<file path="config.mk">
export PLATFORM = asap7
export DESIGN_NAME = bsg_fsb_mitm_relay
export DESIGN_NICKNAME = d
export VERILOG_FILES = /design/src/rtl/bsg_fsb_mitm_relay.sv
export SDC_FILE = /design/constraint.sdc
export NUM_CORES = 1
export LEC_CHECK = 0
export BUFFER_PORTS_ARGS = -buffer_cell BUFx2_ASAP7_75t_R
export CELL_PAD_IN_SITES_DETAIL_PLACEMENT = 1
export CELL_PAD_IN_SITES_GLOBAL_PLACEMENT = 1
export CORE_ASPECT_RATIO = 2
export CORE_UTILIZATION = 25
export CORNER = TC
export CTS_CLUSTER_DIAMETER = 25
export DETAILED_ROUTE_END_ITERATION = 8
export PLACE_DENSITY_LB_ADDON = 0.1
export SETUP_SLACK_MARGIN = 2.0
export SLEW_MARGIN = 5
export SYNTH_ARGS = -nofsm -noshare
export SYNTH_HDL_FRONTEND = slang
export SYNTH_SLANG_ARGS = --single-unit
</file>
<file path="constraint.sdc">
# times in ps, capacitances in fF
create_clock -name clk_i -period 290 [get_ports clk_i]
set_input_delay 58 -clock clk_i [delete_from_list [all_inputs] [get_ports clk_i]]
set_output_delay 58 -clock clk_i [all_outputs]
set_load 0.5 [all_outputs]
</file>
<file path="src/rtl/bsg_fsb_mitm_relay.sv">
// Man-in-the-middle relay between an FSB ring port and one master node, with per-direction
// pass/drop/hold modes and an upstream packet injector. Counters built when BSG_FSB_MITM_STATS_EN is defined.

module bsg_fsb_mitm_relay_fifo #(
  parameter int width_p = 32
) (
  input  logic               clk_i,
  input  logic               reset_n_i,
  input  logic               enq_i,
  input  logic [width_p-1:0] data_i,
  input  logic               deq_i,
  output logic               full_o,
  output logic               empty_o,
  output logic [width_p-1:0] data_o
);
  logic [width_p-1:0] mem_q [2];
  logic               wptr_q, rptr_q;
  logic [1:0]         cnt_q;

  always_ff @(posedge clk_i or negedge reset_n_i) begin
    if (!reset_n_i) begin
      wptr_q <= 1'b0;
      rptr_q <= 1'b0;
      cnt_q  <= 2'd0;
    end else begin
      if (enq_i) wptr_q <= ~wptr_q;
      if (deq_i) rptr_q <= ~rptr_q;
      cnt_q <= cnt_q + {1'b0, enq_i} - {1'b0, deq_i};
    end
  end

  always_ff @(posedge clk_i) begin
    if (enq_i) mem_q[wptr_q] <= data_i;
  end

  assign full_o  = (cnt_q == 2'd2);
  assign empty_o = (cnt_q == 2'd0);
  assign data_o  = mem_q[rptr_q];
endmodule

module bsg_fsb_mitm_relay #(
  parameter  int ring_width_p = 32,
  parameter  int inject_els_p = 8,
  parameter  int cnt_width_p  = 16,
  localparam int addr_w_lp    = (inject_els_p > 1) ? $clog2(inject_els_p) : 1,
  localparam int len_w_lp     = $clog2(inject_els_p + 1)
) (
  input  logic                    clk_i,
  input  logic                    reset_n_i,
  input  logic [1:0]              mode_up_i,
  input  logic [1:0]              mode_down_i,
  input  logic                    v_i,
  input  logic [ring_width_p-1:0] data_i,
  output logic                    ready_o,
  output logic                    v_o,
  output logic [ring_width_p-1:0] data_o,
  input  logic                    yumi_i,
  input  logic                    from_master_v_i,
  input  logic [ring_width_p-1:0] from_master_data_i,
  output logic                    from_master_ready_o,
  output logic                    to_master_v_o,
  output logic [ring_width_p-1:0] to_master_data_o,
  input  logic                    to_master_yumi_i,
  input  logic                    cfg_w_v_i,
  input  logic [addr_w_lp-1:0]    cfg_addr_i,
  input  logic [ring_width_p-1:0] cfg_data_i,
  input  logic                    start_i,
  input  logic [len_w_lp-1:0]     inject_len_i,
  output logic                    busy_o,
  output logic                    done_o,
  output logic [cnt_width_p-1:0]  up_xfer_cnt_o,
  output logic [cnt_width_p-1:0]  up_drop_cnt_o,
  output logic [cnt_width_p-1:0]  down_xfer_cnt_o,
  output logic [cnt_width_p-1:0]  down_drop_cnt_o
);
  typedef enum logic [1:0] {IDLE, RUN, DONE} inj_state_e;
  localparam logic [1:0] M_PASS = 2'd0, M_DROP = 2'd1, M_INJECT = 2'd2, M_HOLD = 2'd3;

  // Keeps every ready low while reset is held, even in DROP/INJECT modes.
  logic alive_q;
  always_ff @(posedge clk_i or negedge reset_n_i) begin
    if (!reset_n_i) alive_q <= 1'b0;
    else            alive_q <= 1'b1;
  end

  logic                    up_full, up_empty, up_enq, up_deq, up_pass, up_discard;
  logic                    inj_push;
  logic [ring_width_p-1:0] up_enq_data, inj_data;

  assign up_pass             = (mode_up_i == M_PASS);
  assign up_discard          = (mode_up_i == M_DROP) || (mode_up_i == M_INJECT);
  assign from_master_ready_o = alive_q & ((up_pass & ~up_full) | up_discard);
  assign v_o                 = ~up_empty & (mode_up_i != M_HOLD);
  assign up_deq              = v_o & yumi_i;
  assign up_enq              = (from_master_v_i & from_master_ready_o & up_pass) | inj_push;
  assign up_enq_data         = inj_push ? inj_data : from_master_data_i;

  bsg_fsb_mitm_relay_fifo #(.width_p(ring_width_p)) up_fifo (
    .clk_i, .reset_n_i, .enq_i(up_enq), .data_i(up_enq_data), .deq_i(up_deq),
    .full_o(up_full), .empty_o(up_empty), .data_o(data_o)
  );

  logic down_full, down_empty, down_enq, down_deq, down_pass, down_drop;

  assign down_pass     = (mode_down_i == M_PASS);
  assign down_drop     = (mode_down_i == M_DROP);
  assign ready_o       = alive_q & ((down_pass & ~down_full) | down_drop);
  assign to_master_v_o = ~down_empty & ~mode_down_i[1];
  assign down_deq      = to_master_v_o & to_master_yumi_i;
  assign down_enq      = v_i & ready_o & down_pass;

  bsg_fsb_mitm_relay_fifo #(.width_p(ring_width_p)) down_fifo (
    .clk_i, .reset_n_i, .enq_i(down_enq), .data_i(data_i), .deq_i(down_deq),
    .full_o(down_full), .empty_o(down_empty), .data_o(to_master_data_o)
  );

  inj_state_e              state_q, state_d;
  logic [len_w_lp-1:0]     ptr_q, ptr_d, len_q, len_d, len_clamped;
  logic [ring_width_p-1:0] inj_mem_q [inject_els_p];
  logic                    inj_mode;

  assign inj_mode    = (mode_up_i == M_INJECT);
  assign len_clamped = (inject_len_i > len_w_lp'(inject_els_p)) ? len_w_lp'(inject_els_p)
                                                                : inject_len_i;
  assign inj_data    = inj_mem_q[ptr_q[addr_w_lp-1:0]];
  assign busy_o      = (state_q == RUN);
  assign done_o      = (state_q == DONE);

  // The sequence buffer is frozen while a run is reading it.
  always_ff @(posedge clk_i) begin
    if (cfg_w_v_i && (state_q != RUN)) inj_mem_q[cfg_addr_i] <= cfg_data_i;
  end

  always_ff @(posedge clk_i or negedge reset_n_i) begin
    if (!reset_n_i) begin
      state_q <= IDLE;
      ptr_q   <= '0;
      len_q   <= '0;
    end else begin
      state_q <= state_d;
      ptr_q   <= ptr_d;
      len_q   <= len_d;
    end
  end

  always_comb begin
    state_d  = state_q;
    ptr_d    = ptr_q;
    len_d    = len_q;
    inj_push = 1'b0;
    unique case (state_q)
      IDLE, DONE: begin
        if (start_i && inj_mode) begin
          ptr_d   = '0;
          len_d   = len_clamped;
          state_d = (len_clamped == '0) ? DONE : RUN;
        end else if (state_q == DONE && !inj_mode) begin
          state_d = IDLE;
        end
      end
      RUN: begin
        if (!inj_mode) begin
          state_d = IDLE;
        end else if (!up_full) begin
          inj_push = 1'b1;
          ptr_d    = ptr_q + len_w_lp'(1);
          if (ptr_q == len_q - len_w_lp'(1)) state_d = DONE;
        end
      end
      default: state_d = IDLE;
    endcase
  end

`ifdef BSG_FSB_MITM_STATS_EN
  logic [cnt_width_p-1:0] up_xfer_q, up_drop_q, down_xfer_q, down_drop_q;

  always_ff @(posedge clk_i or negedge reset_n_i) begin
    if (!reset_n_i) begin
      up_xfer_q   <= '0;
      up_drop_q   <= '0;
      down_xfer_q <= '0;
      down_drop_q <= '0;
    end else begin
      if (up_deq && !(&up_xfer_q)) up_xfer_q <= up_xfer_q + cnt_width_p'(1);
      if (from_master_v_i && from_master_ready_o && up_discard && !(&up_drop_q))
        up_drop_q <= up_drop_q + cnt_width_p'(1);
      if (down_deq && !(&down_xfer_q)) down_xfer_q <= down_xfer_q + cnt_width_p'(1);
      if (v_i && ready_o && down_drop && !(&down_drop_q))
        down_drop_q <= down_drop_q + cnt_width_p'(1);
    end
  end

  assign up_xfer_cnt_o   = up_xfer_q;
  assign up_drop_cnt_o   = up_drop_q;
  assign down_xfer_cnt_o = down_xfer_q;
  assign down_drop_cnt_o = down_drop_q;
`else
  assign up_xfer_cnt_o   = '0;
  assign up_drop_cnt_o   = '0;
  assign down_xfer_cnt_o = '0;
  assign down_drop_cnt_o = '0;
`endif
endmodule

</file>
==> summary.md, run 1 <==
| Metric | Value |
|---|---|
| Adder-Cell Fraction of Synth Area | 0% |
| CP max FO | 7 |
| Share of Yosys cell area claimed by the top area cell type | 40.13% |
| Clock skew | 9.105 ps |
| CP Data Required Time | about 230 ps |
| Die Wd | between 20 and 30 um |
| Hpwl dp | 5553 um |
| Pwr dens | 22150 nW/um^2 |
| Dominant register cell in the synthesized netlist | DFFHQNx1 |
| Sequential share of the synthesized area | 42.71% |
| # clock sinks | around 400 |
| Post-synthesis area per instance | 0.1332 sq um |
| Area growth syn-to-layout | 21.71% |
| CP arrival | 270 ps |
| Ant. Diodes | 0 |
| Post-place setup slack | -2.578 ps |
| Starting density of the core | 25.23% |
| Number of nets in the layout | 2550 |
| Asr flop ratio synth | 4.715% |
| Hold Path Class | input port to flip-flop |
| Initial DRT Pass Iterations | 3 |
| Outcome | finished with violations |
| Core area | 1106 sq um |
| Slew @ Worst Pin | 102.3 ps |
| Largest net degree at the start of global routing | 43 |
| Final setup fails | 120 |
| Die extent in y | 49.25 um |
| Fin crit share | 113.1% |
| Slew Viols, Final | 0 |
| Unique cell type count in the Yosys netlist | 37 |
| Yosys warns | 1 |
| GRT Util Overall | between 7 and 8% |
| Xor and xnor fraction of the mapped netlist area | 0.6322% |
| Hold Path Stages | 3 |
| Via Count | 19141 |
| LEAKAGE | 307.7 nW |
| PnR worst setup slack | -37.98 ps |
| Initial DRC Count | 295 |
| Post-Syn Instances | 2095 |
| Final hold violation count | 0 |
| Maximum vdd drop | approximately 5 mV |
| # rows | 174 |
| Post-synthesis simple-gate area fraction | 20.98% |
| Num CTS Buffers | 23 |
| Top-Level Pins | ~250 |
| Compound-gate portion of the synthesized area | 28.02% |
| Fmax | slightly above 3000 MHz |
| Count of state elements after synthesis | 403 |
| PortBufs | 184 |
| RSZ-0062 raised after global routing | yes |
| Largest family of logic cells by synthesized area | compound AO/OA/AOI/OAI gates |
| Congestion Overflow GR | 0 |
| Synth Cell Area | 279.0 sq um |
| Number of remaining DRC errors | 0 |
| Clk root buf | BUFx16f |
| H-tree level count | 1 |
| Vias in the first global route | 17981 |
| Routability congestion estimate | 0.5610 |
| Post-layout util | 30.70% |
| R2r setup slk | -17 ps |
| Reg2reg path depth | 8 |
| First-pass GRT wire length | 11070 um |
| Largest cells by area after synthesis | DFFHQNx1 40%, AO21x1 12%, NOR2x1 9.2% |
| Biggest area consumer among synthesized cells | DFFHQNx1 |
| Wirelength, routed | 8206 um |
| Clock Tree Buf Depth | 3 |
| Clock slew at reported path FFs | 18 ps |
| Startpoint class of the critical path | flip-flop |
| Vias per Instance | about 6.8 |
| Worst-skew pair later-pin latency | 86 ps |
| Failing checks | negative setup slack |
| Share of cells above drive strength 1 | between 40% and 50% |
| Critical path type | flip-flop to output pin |
| Die area | 1262 sq um |
| Min Tclk post-route | between 300 and 400 ps |
| Most common cell after layout, fill and taps aside | DFFHQNx1 |
| Routed len/inst | 2.935 um |
| Crit. End Element | output pin |
| Slew margin rel. | about two thirds |
| ANT nets after route | 0 |
| Most frequent cells in the layout | 384 x DFFHQNx1, 377 x AO21x1, 273 x NOR2x1 |
| MaxCap Viol Count | 0 |
| TritonCTS clock tree | done |
final cells by class:
class / count / area, sq um
clock buffers: 36 / 11.36
clock inverters: 2 / 0.2187
fillers: 5762 / 766.5
inverters: 90 / 4.214
multi-input cells: 1378 / 142.1
flip-flops and latches: 403 / 119.2
well taps: 348 / 10.15
tie cells: 84 / 3.674
repair buffers: 452 / 48.35
repair inverters: 3 / 0.3791
worst max-delay path, stage by stage (launching register included):
cell and delay, ps:
DFFASRHQNx1 65, BUFx6f 29, BUFx12f 29, NAND2x2 12, OA21x2 23, BUFx3 17
state kept, by name (all words and copies together), names as in the netlist:
| register | count |
|---|---|
| up_fifo.wptr_q | 1 |
| down_fifo.wptr_q | 1 |
| inj_mem_q | 256 |
| down_fifo.cnt_q | 2 |
| up_fifo.mem_q | 64 |
| ptr_q | 4 |
| len_q | 4 |
| state_q | 2 |
| up_fifo.cnt_q | 2 |
| alive_q | 1 |
| down_fifo.rptr_q | 1 |
| down_fifo.mem_q | 64 |
| up_fifo.rptr_q | 1 |
where the power goes:
group          total [mW]  switching, mW  internal, mW
sequential           3.00          0.404          2.60
clock                1.46          0.597         0.865
combinational        3.06           1.20          1.86
total                7.52           2.20          5.32
per-stage QoR:
stage               cell area, sq um  setup TNS (ps)  instances  hold slack (ps)  power [mW]
detailed placement             304.0          -18.81       2612            65.45       5.725
CTS                            323.4           -2668       2738           0.1886       7.268
floorplan                      282.6               0       2177            36.84       5.110
global placement               304.0          -16.56       2612            65.37       5.701
global route                   339.6           -3935       2796            3.502       7.808
finish                         339.6           -2276       2796            9.767       7.523
final timing paths:
check	start	to
max	down_fifo.rptr_q	to_master_data_o[4]
min	from_master_data_i[10]	up_fifo.mem_q[0][10]
max reg2reg	ptr_q[0]	up_fifo.mem_q[0][27]
min reg2reg	down_fifo.mem_q[1][6]	down_fifo.mem_q[1][6]
max in group asynchronous	reset_n_i	down_fifo.rptr_q
min in group asynchronous	reset_n_i	len_q[0]
cell usage after synthesis (all sizes together), types with 2 or more instances:
cell type,count
AND2,170
AND3,11
AND4,5
AO21,398
AO211,32
AO221,2
AO32,2
AOI21,2
AOI22,2
AOI221,64
BUF,222
DFFASRHQN,19
DFFHQN,384
INV,90
NAND2,133
NOR2,295
OA21,131
OA211,71
OR2,34
OR3,2
OR4,8
OR5,3
XNOR2,10
repair_timing:
| action | in CTS | in global routing |
|---|---|---|
| pin swaps | 1 | 29 |
| resized for setup | 33 | 227 |
| hold buffers | 76 | 0 |
| setup buffers | 12 | 22 |
| hold endpoints to repair | 262 | 0 |
| cloned | 1 | 37 |
| setup endpoints to repair | 105 | 215 |
logic make-up (layout without fill, tap and decap cells):
kind of cell	count (synthesis)	in the layout
compound gates	705	705
other cells	2	84
xor+xnor	11	11
buf+inv	312	583
flops	403	403
simple gates	662	662
per-layer routing:
layer,GRT usage [%],vias up,routed length [um]
M7,0,-,0
M6,0,0,0
M5,1.360,0,171
M4,1.234,108,420
M3,16.00,583,4411
M2,15.43,10877,3203
M1,-,7573,-
Power figures use the tool's default switching activity.
==> run 2, diff against run 1 <==
Settings changed: CORE_ASPECT_RATIO 2 to 0.9, SETUP_SLACK_MARGIN 2.0 to 50.0.
==> summary.md, run 2 (synthesis gave the netlist of run 1 again) <==
| Metric | Value |
|---|---|
| Outcome | finished with violations |
| Failing checks | negative setup slack |
| RSZ-0062 raised after global routing | yes |
| Vias per Instance | 7.320 (+6.9%) |
| TritonCTS clock tree | done |
| Ant. Diodes | 0 (unchanged) |
| Number of nets in the layout | 2713 (+6.4%) |
| MaxCap Viol Count | 0 (unchanged) |
| M3 Wirelength | 4761 um (+7.9%) |
| Die extent in y | 33.69 um (-32%) |
| Most frequent cells in the layout | 384 x DFFHQNx1, 381 x AO21x1, 264 x BUFx2 |
| Via Count | 21288 (+11%) |
| Maximum vdd drop | 6.293 mV (+23%) |
| Crit path largest cell delay | 60 ps (-5 ps) |
| Clk root buf | BUFx8 |
| Slew margin rel. | 67.89% (-0.14 points) |
| Post-place setup slack | -2.553 ps (+0.02436 ps) |
| Largest net degree at the start of global routing | 51 (+19%) |
| Slew @ Worst Pin | 102.8 ps (+0.4591 ps) |
| CP arrival | 301 ps (+31 ps) |
| GRT Util Overall | 8.897% (+1.8 points) |
| Slew Viols, Final | 0 (unchanged) |
| Max reg flops | 256 (unchanged) |
| # fillers | 5875 (+2.0%) |
| M2 wire length | 4494 um (+40%) |
| Crit path max-delay family | buffers and inverters |
| Die Wd | 37.22 um (+45%) |
| Biggest regs | inj_mem_q (256), down_fifo.mem_q (64), up_fifo.mem_q (64) |
| ANT nets after route | 0 (unchanged) |
| Most frequent CP cell | BUFx6f |
| Num CTS Buffers | 26 (+13%) |
| Clock slew at reported path FFs | 16 ps (-2 ps) |
| Min Tclk post-route | 359.4 ps (+31.39 ps) |
| Most common cell after layout, fill and taps aside | DFFHQNx1 |
| Worst path slowest cell | DFFASRHQNx1 |
| # rows | 117 (-33%) |
| Critical path type | flip-flop to output pin |
| Vias in the first global route | 19317 (+7.4%) |
| Share of cells above drive strength 1 | 56.44% (+15 points) |
| Cell Chain, Critical Path | BUFx6f > BUFx6f > BUFx16f > NAND2x2 > OA21x2 > BUFx3 |
| Pwr dens | 21160 nW/um^2 (-4.5%) |
| Congestion Overflow GR | 0 (unchanged) |
| PortBufs | 184 (unchanged) |
| Hold_ws | 6.776 ps (-2.991 ps) |
| Initial DRC Count | 360 (+22%) |
| Initial DRT Pass Iterations | 4 (+1) |
| Crit. End Element | output pin |
| H-tree level count | 1 (unchanged) |
| Routability congestion estimate | 0.5427 (-3.3%) |
| LEAKAGE | 394.6 nW (+28%) |
| First-pass GRT wire length | 13390 um (+21%) |
| Hold Path Class | input port to flip-flop |
| Area growth syn-to-layout | 38.52% |
| PnR worst setup slack | -69.38 ps (-31.39 ps) |
| Number of remaining DRC errors | 0 (unchanged) |
| Fin crit share | 123.9% (+11 points) |
| Final setup fails | 142 (+18%) |
| Final hold violation count | 0 (unchanged) |
| Startpoint class of the critical path | flip-flop |
| CP Buf/Inv Count | 4 (+1) |
| Top-Level Pins | 249 (unchanged) |
| CP max FO | 8 (+1) |
| Wirelength, routed | 10080 um (+23%) |
| Routed len/inst | 3.466 um (+18%) |
| Worst-skew pair later-pin latency | 100 ps (+15 ps) |
| Clock Tree Buf Depth | 3 (unchanged) |
| Core area | 1111 sq um (+0.40%) |
| Clock skew | 11.23 ps (+2.125 ps) |
| Die area | 1254 sq um (-0.62%) |
| M4 WL post-DR | 565 um (+35%) |
| CP Data Required Time | 232 ps (about the same) |
| Fmax | 2783 MHz (-8.7%) |
| Post-layout util | 34.81% (+4.1 points) |
| Hpwl dp | 5519 um (-0.60%) |
| # clock sinks | 403 (unchanged) |
| Starting density of the core | 25.13% (-0.10 points) |
| Top reg by flops | inj_mem_q |
[run 2: changes by cell type in the layout (fill, tap and decap cells not counted), moves of 7 or more]
cell,change
NAND2x1,-102
AND2x2,-14
BUFx4f,+7
BUFx2,+22
BUFx12f,+60
BUFx16f,+35
NOR2x2,+190
NAND2x2,+102
BUFx6f,+26
AND2x4,+13
BUFx3,+25
NOR2x1,-190
BUFx24,-13
[run 2: area by class of cell]
type                    count  area, sq um  area share (%)
clock inverters             1      0.07290         0.01886
multi-input cells        1380        160.7           41.58
inverters                  90        4.184           1.083
repair buffers            613        79.69           20.62
tie cells                  84        3.674          0.9505
flip-flops and latches    403        119.2           30.83
well taps                 293        8.544           2.210
clock buffers              44        10.45           2.704
[run 2: through the flow]
stage	total power, mW	instance area [sq um]	setup TNS, ps	instances
after floorplan	5.236	291.0	0	2177
final	8.179	386.5	-4083	2908
after CTS	8.005	364.2	-4257	2838
after global routing	8.462	386.5	-6447	2908
after detailed placement	5.812	304.4	-21.60	2538
after global placement	5.785	304.4	-13.16	2538
[run 2: path summary, 6_finish.rpt]
check	startpoint	end	slack [ps]	cells past startpoint
setup / recovery	up_fifo.rptr_q	data_o[0]	-69	6
hold / removal	from_master_data_i[21]	up_fifo.mem_q[0][21]	7	3
setup reg to reg	ptr_q[0]	up_fifo.mem_q[0][21]	-13	8
hold reg to reg	down_fifo.mem_q[1][23]	down_fifo.mem_q[1][23]	66	2
max in group asynchronous	reset_n_i	ptr_q[0]	238	4
min in group asynchronous	reset_n_i	down_fifo.rptr_q	18	4
[run 2: timing repair]
item,4_1_cts,5_1_grt
pin swaps,65,23
hold buffers,138,0
cloned,67,25
gates resized for setup,507,270
setup buffers,50,45
endpoints found under the hold margin,394,0
setup endpoints to repair,461,463
[run 2: worst min-delay path: cells and delay by family]
family	cells	cell delay, ps
AND/OR/NAND/NOR	1	22
buffers and inverters	1	16
AO/OA/AOI/OAI	1	21
[run 2: where the power goes]
group	leakage [nW]	total, mW	switching (mW)	internal [mW]
clock network	15.9	1.36	0.616	0.739
registers	91.0	3.16	0.556	2.60
logic	288	3.67	1.36	2.30
total	395	8.18	2.54	5.64
[run 2: metal layers]
| layer | vias to the layer above | global-route usage, % | part of all wire, % |
|---|---|---|---|
| M1 | 7906 | - | - |
| M2 | 12313 | 22.32 | 45 |
| M3 | 874 | 17.70 | 47 |
| M4 | 195 | 1.645 | 5.6 |
| M5 | 0 | 1.551 | 2.6 |
| M6 | 0 | 0 | 0 |
| M7 | - | 0 | 0 |
==> run 3, diff against run 2 <==
Settings changed: BUFFER_PORTS_ARGS -buffer_cell BUFx2_ASAP7_75t_R to unset, CORE_ASPECT_RATIO 0.9 to 2, DONT_BUFFER_PORTS set to 1, PLACE_DENSITY set to 0.47, PLACE_DENSITY_LB_ADDON 0.1 to unset.
==> summary.md, run 3 (synthesis gave the netlist of run 1 again) <==
| Metric | Value |
|---|---|
| Outcome | finished with violations |
| Failing checks | negative setup slack |
| Clk root buf | BUFx16f |
| Maximum vdd drop | 6.239 mV (-0.87%) |
| Startpoint class of the critical path | flip-flop |
| Biggest regs | inj_mem_q (256), down_fifo.mem_q (64), up_fifo.mem_q (64) |
| Max reg flops | 256 (unchanged) |
| Multi-input logic area | 159.5 sq um (-0.76%) |
| Top-Level Pins | 249 (unchanged) |
| Hold_ws | 7.279 ps (+0.5028 ps) |
| Min Tclk post-route | 319.2 ps (-40.20 ps) |
| Clock Tree Buf Depth | 3 (unchanged) |
| Initial DRT Pass Iterations | 5 (+1) |
| Critical path type | flip-flop to output pin |
| Routed len/inst | 3.235 um (-6.7%) |
| Num CTS Buffers | 22 (-15%) |
| CP Data Required Time | 232 ps (about the same) |
| Pwr dens | 20840 nW/um^2 (-1.5%) |
| Slew margin rel. | 71.05% (+3.2 points) |
| Worst-skew pair later-pin latency | 88 ps (-13 ps) |
| Wirelength, routed | 9149 um (-9.2%) |
| Placed Area | 294.2 sq um (-3.4%) |
| Hpwl dp | 5645 um (+2.3%) |
| Psw | 2.364 mW (-6.8%) |
| Non-filler cells in the finished layout | 2828 (-2.8%) |
| Flop pwr share | 40.2% (+1.6 points) |
| Placed cell count | 2437 (-4.0%) |
| Internal | 5.454 mW (-3.3%) |
| Die area | 1262 sq um (+0.63%) |
| Routability congestion estimate | 0.5433 (+0.11%) |
| RSZ-0062 raised after global routing | yes |
| Most common cell after layout, fill and taps aside | DFFHQNx1 |
| Cell Chain, Critical Path | BUFx6f > BUFx12f > NAND2x1 > OA21x2 |
| First-pass GRT wire length | 12180 um (-9.0%) |
| CP Buf/Inv Count | 2 (-2) |
| Top reg by flops | inj_mem_q |
| Area growth syn-to-layout | 34.43% |
| M2 wire length | 3234 um (-28%) |
| Starting density of the core | 25.23% (+0.10 points) |
| Final setup fails | 100 (-30%) |
| GRT Util Overall | 7.976% (-0.92 points) |
| Share of cells above drive strength 1 | 53.23% (-3.2 points) |
| M3 Wirelength | 5154 um (+8.3%) |
| Hold Path Class | input port to flip-flop |
| # clock sinks | 403 (unchanged) |
| Crit. End Element | output pin |
| Number of remaining DRC errors | 0 (unchanged) |
| CP max FO | 11 (+3) |
| Congestion Overflow GR | 0 (unchanged) |
| Die Wd | 25.62 um (-31%) |
| Fmax | 3133 MHz (+13%) |
| Clock skew | 9.931 ps (-1.299 ps) |
| Core area | 1106 sq um (-0.40%) |
| Via Count | 19866 (-6.7%) |
| PortBufs | 0 (-100%) |
| # fillers | 5721 (-2.6%) |
| Worst path slowest cell | DFFASRHQNx1 |
| Crit path largest cell delay | 61 ps (about the same) |
| Initial DRC Count | 303 (-16%) |
| H-tree level count | 1 (unchanged) |
| TritonCTS clock tree | done |
| Crit path max-delay family | flip-flops |
| Comb pwr share | 39.7% (-5.1 points) |
| Ant. Diodes | 0 (unchanged) |
| CP arrival | 261 ps (-40 ps) |
| LEAKAGE | 378.2 nW (-4.2%) |
| Slew Viols, Final | 0 (unchanged) |
| Number of nets in the layout | 2579 (-4.9%) |
| Fin crit share | 110.1% (-14 points) |
| PnR worst setup slack | -29.17 ps (+40.20 ps) |
| M4 WL post-DR | 548 um (-3.0%) |
| Die extent in y | 49.25 um (+46%) |
| # rows | 174 (+49%) |
| MaxCap Viol Count | 0 (unchanged) |
| Total power | 7.818 mW (-4.4%) |
| Clock slew at reported path FFs | 21 ps (+5 ps) |
| Most frequent cells in the layout | 384 x DFFHQNx1, 381 x AO21x1, 220 x NOR2x2 |
| Largest net degree at the start of global routing | 38 (-25%) |
| Final hold violation count | 0 (unchanged) |
| Top Metal Used | M5 |
| Design Area, Final | 375.1 sq um (-3.0%) |
| Sw Ratio | 30.23% (-0.77 points) |
| ANT nets after route | 0 (unchanged) |
| Slew @ Worst Pin | 92.65 ps (-10.12 ps) |
| Flip-flop and latch area | 119.2 sq um (unchanged) |
| Clock share of power | 20.2% (+3.6 points) |
| Vias per Instance | 7.025 (-4.0%) |
| Vias in the first global route | 18696 (-3.2%) |
==> run 3: cell types whose count changed in the layout (fill, tap and decap cells not counted), sizes merged <==
cell and change:
CKINVDC +1, AND2 +1, AND3 -1, BUF -141, INV +5
==> run 3: layer usage <==
layer / vias to the layer above / global-route usage [%]
M7: - / 0
M6: 0 / 0
M5: 0 / 1.378
M4: 116 / 1.779
M3: 663 / 18.95
M2: 11451 / 15.98
M1: 7636 / -
==> run 3: timing repair <==
item,in CTS,in global routing
gates cloned,48,38
endpoints found under the setup margin,463,463
resized for setup,425,290
endpoints found under the hold margin,411,0
pin swaps,40,33
hold buffers,197,0
setup buffers,50,18
==> run 3: power by group through the flow <==
stage	Clock, mW	Combinational, mW	Sequential, mW
2_1_floorplan	0	2.20	3.04
4_1_cts	1.60	2.93	3.10
5_1_grt	1.65	3.26	3.18
6_report	1.58	3.10	3.14
3_5_place_dp	0	2.47	3.11
3_3_place_gp	0	2.45	3.10
==> run 3: final timing paths <==
path,from,endpoint,slack (ps),depth (start not counted)
hold / removal,from_master_data_i[22],up_fifo.mem_q[0][22],7,3
hold reg to reg,down_fifo.mem_q[1][23],down_fifo.mem_q[1][23],66,2
max in group asynchronous,reset_n_i,down_fifo.rptr_q,196,5
setup reg to reg,ptr_q[0],up_fifo.mem_q[0][10],-8,9
setup / recovery,up_fifo.rptr_q,data_o[16],-29,4
min in group asynchronous,reset_n_i,up_fifo.wptr_q,21,4
==> run 3: per-stage QoR <==
step           utilization (%)  TNS [ps]  setup slack [ps]
6_report                 33.91     -1352            -29.17
5_1_grt                  33.91     -3253            -43.58
4_1_cts                  31.95     -1964            -36.25
3_5_place_dp             26.60    -187.6            -9.763
3_3_place_gp             26.60    -228.7            -11.59
2_1_floorplan                -         0             23.24
==> run 3: cell type report <==
class                      count  share of cell area [%]
clock inverter                 6                  0.2099
multi-input combinational   1380                   42.53
timing repair inverter         1                 0.02721
timing repair buffer         482                   17.40
inverter                      90                   1.127
tie                           84                  0.9795
clock buffer                  34                   3.257
sequential                   403                   31.77
tap                          348                   2.705
==> run 3: tightest hold or removal path, cell delays in order <==
cell	delay, ps
BUFx2	16
NOR2x1	16
AOI221x1	17
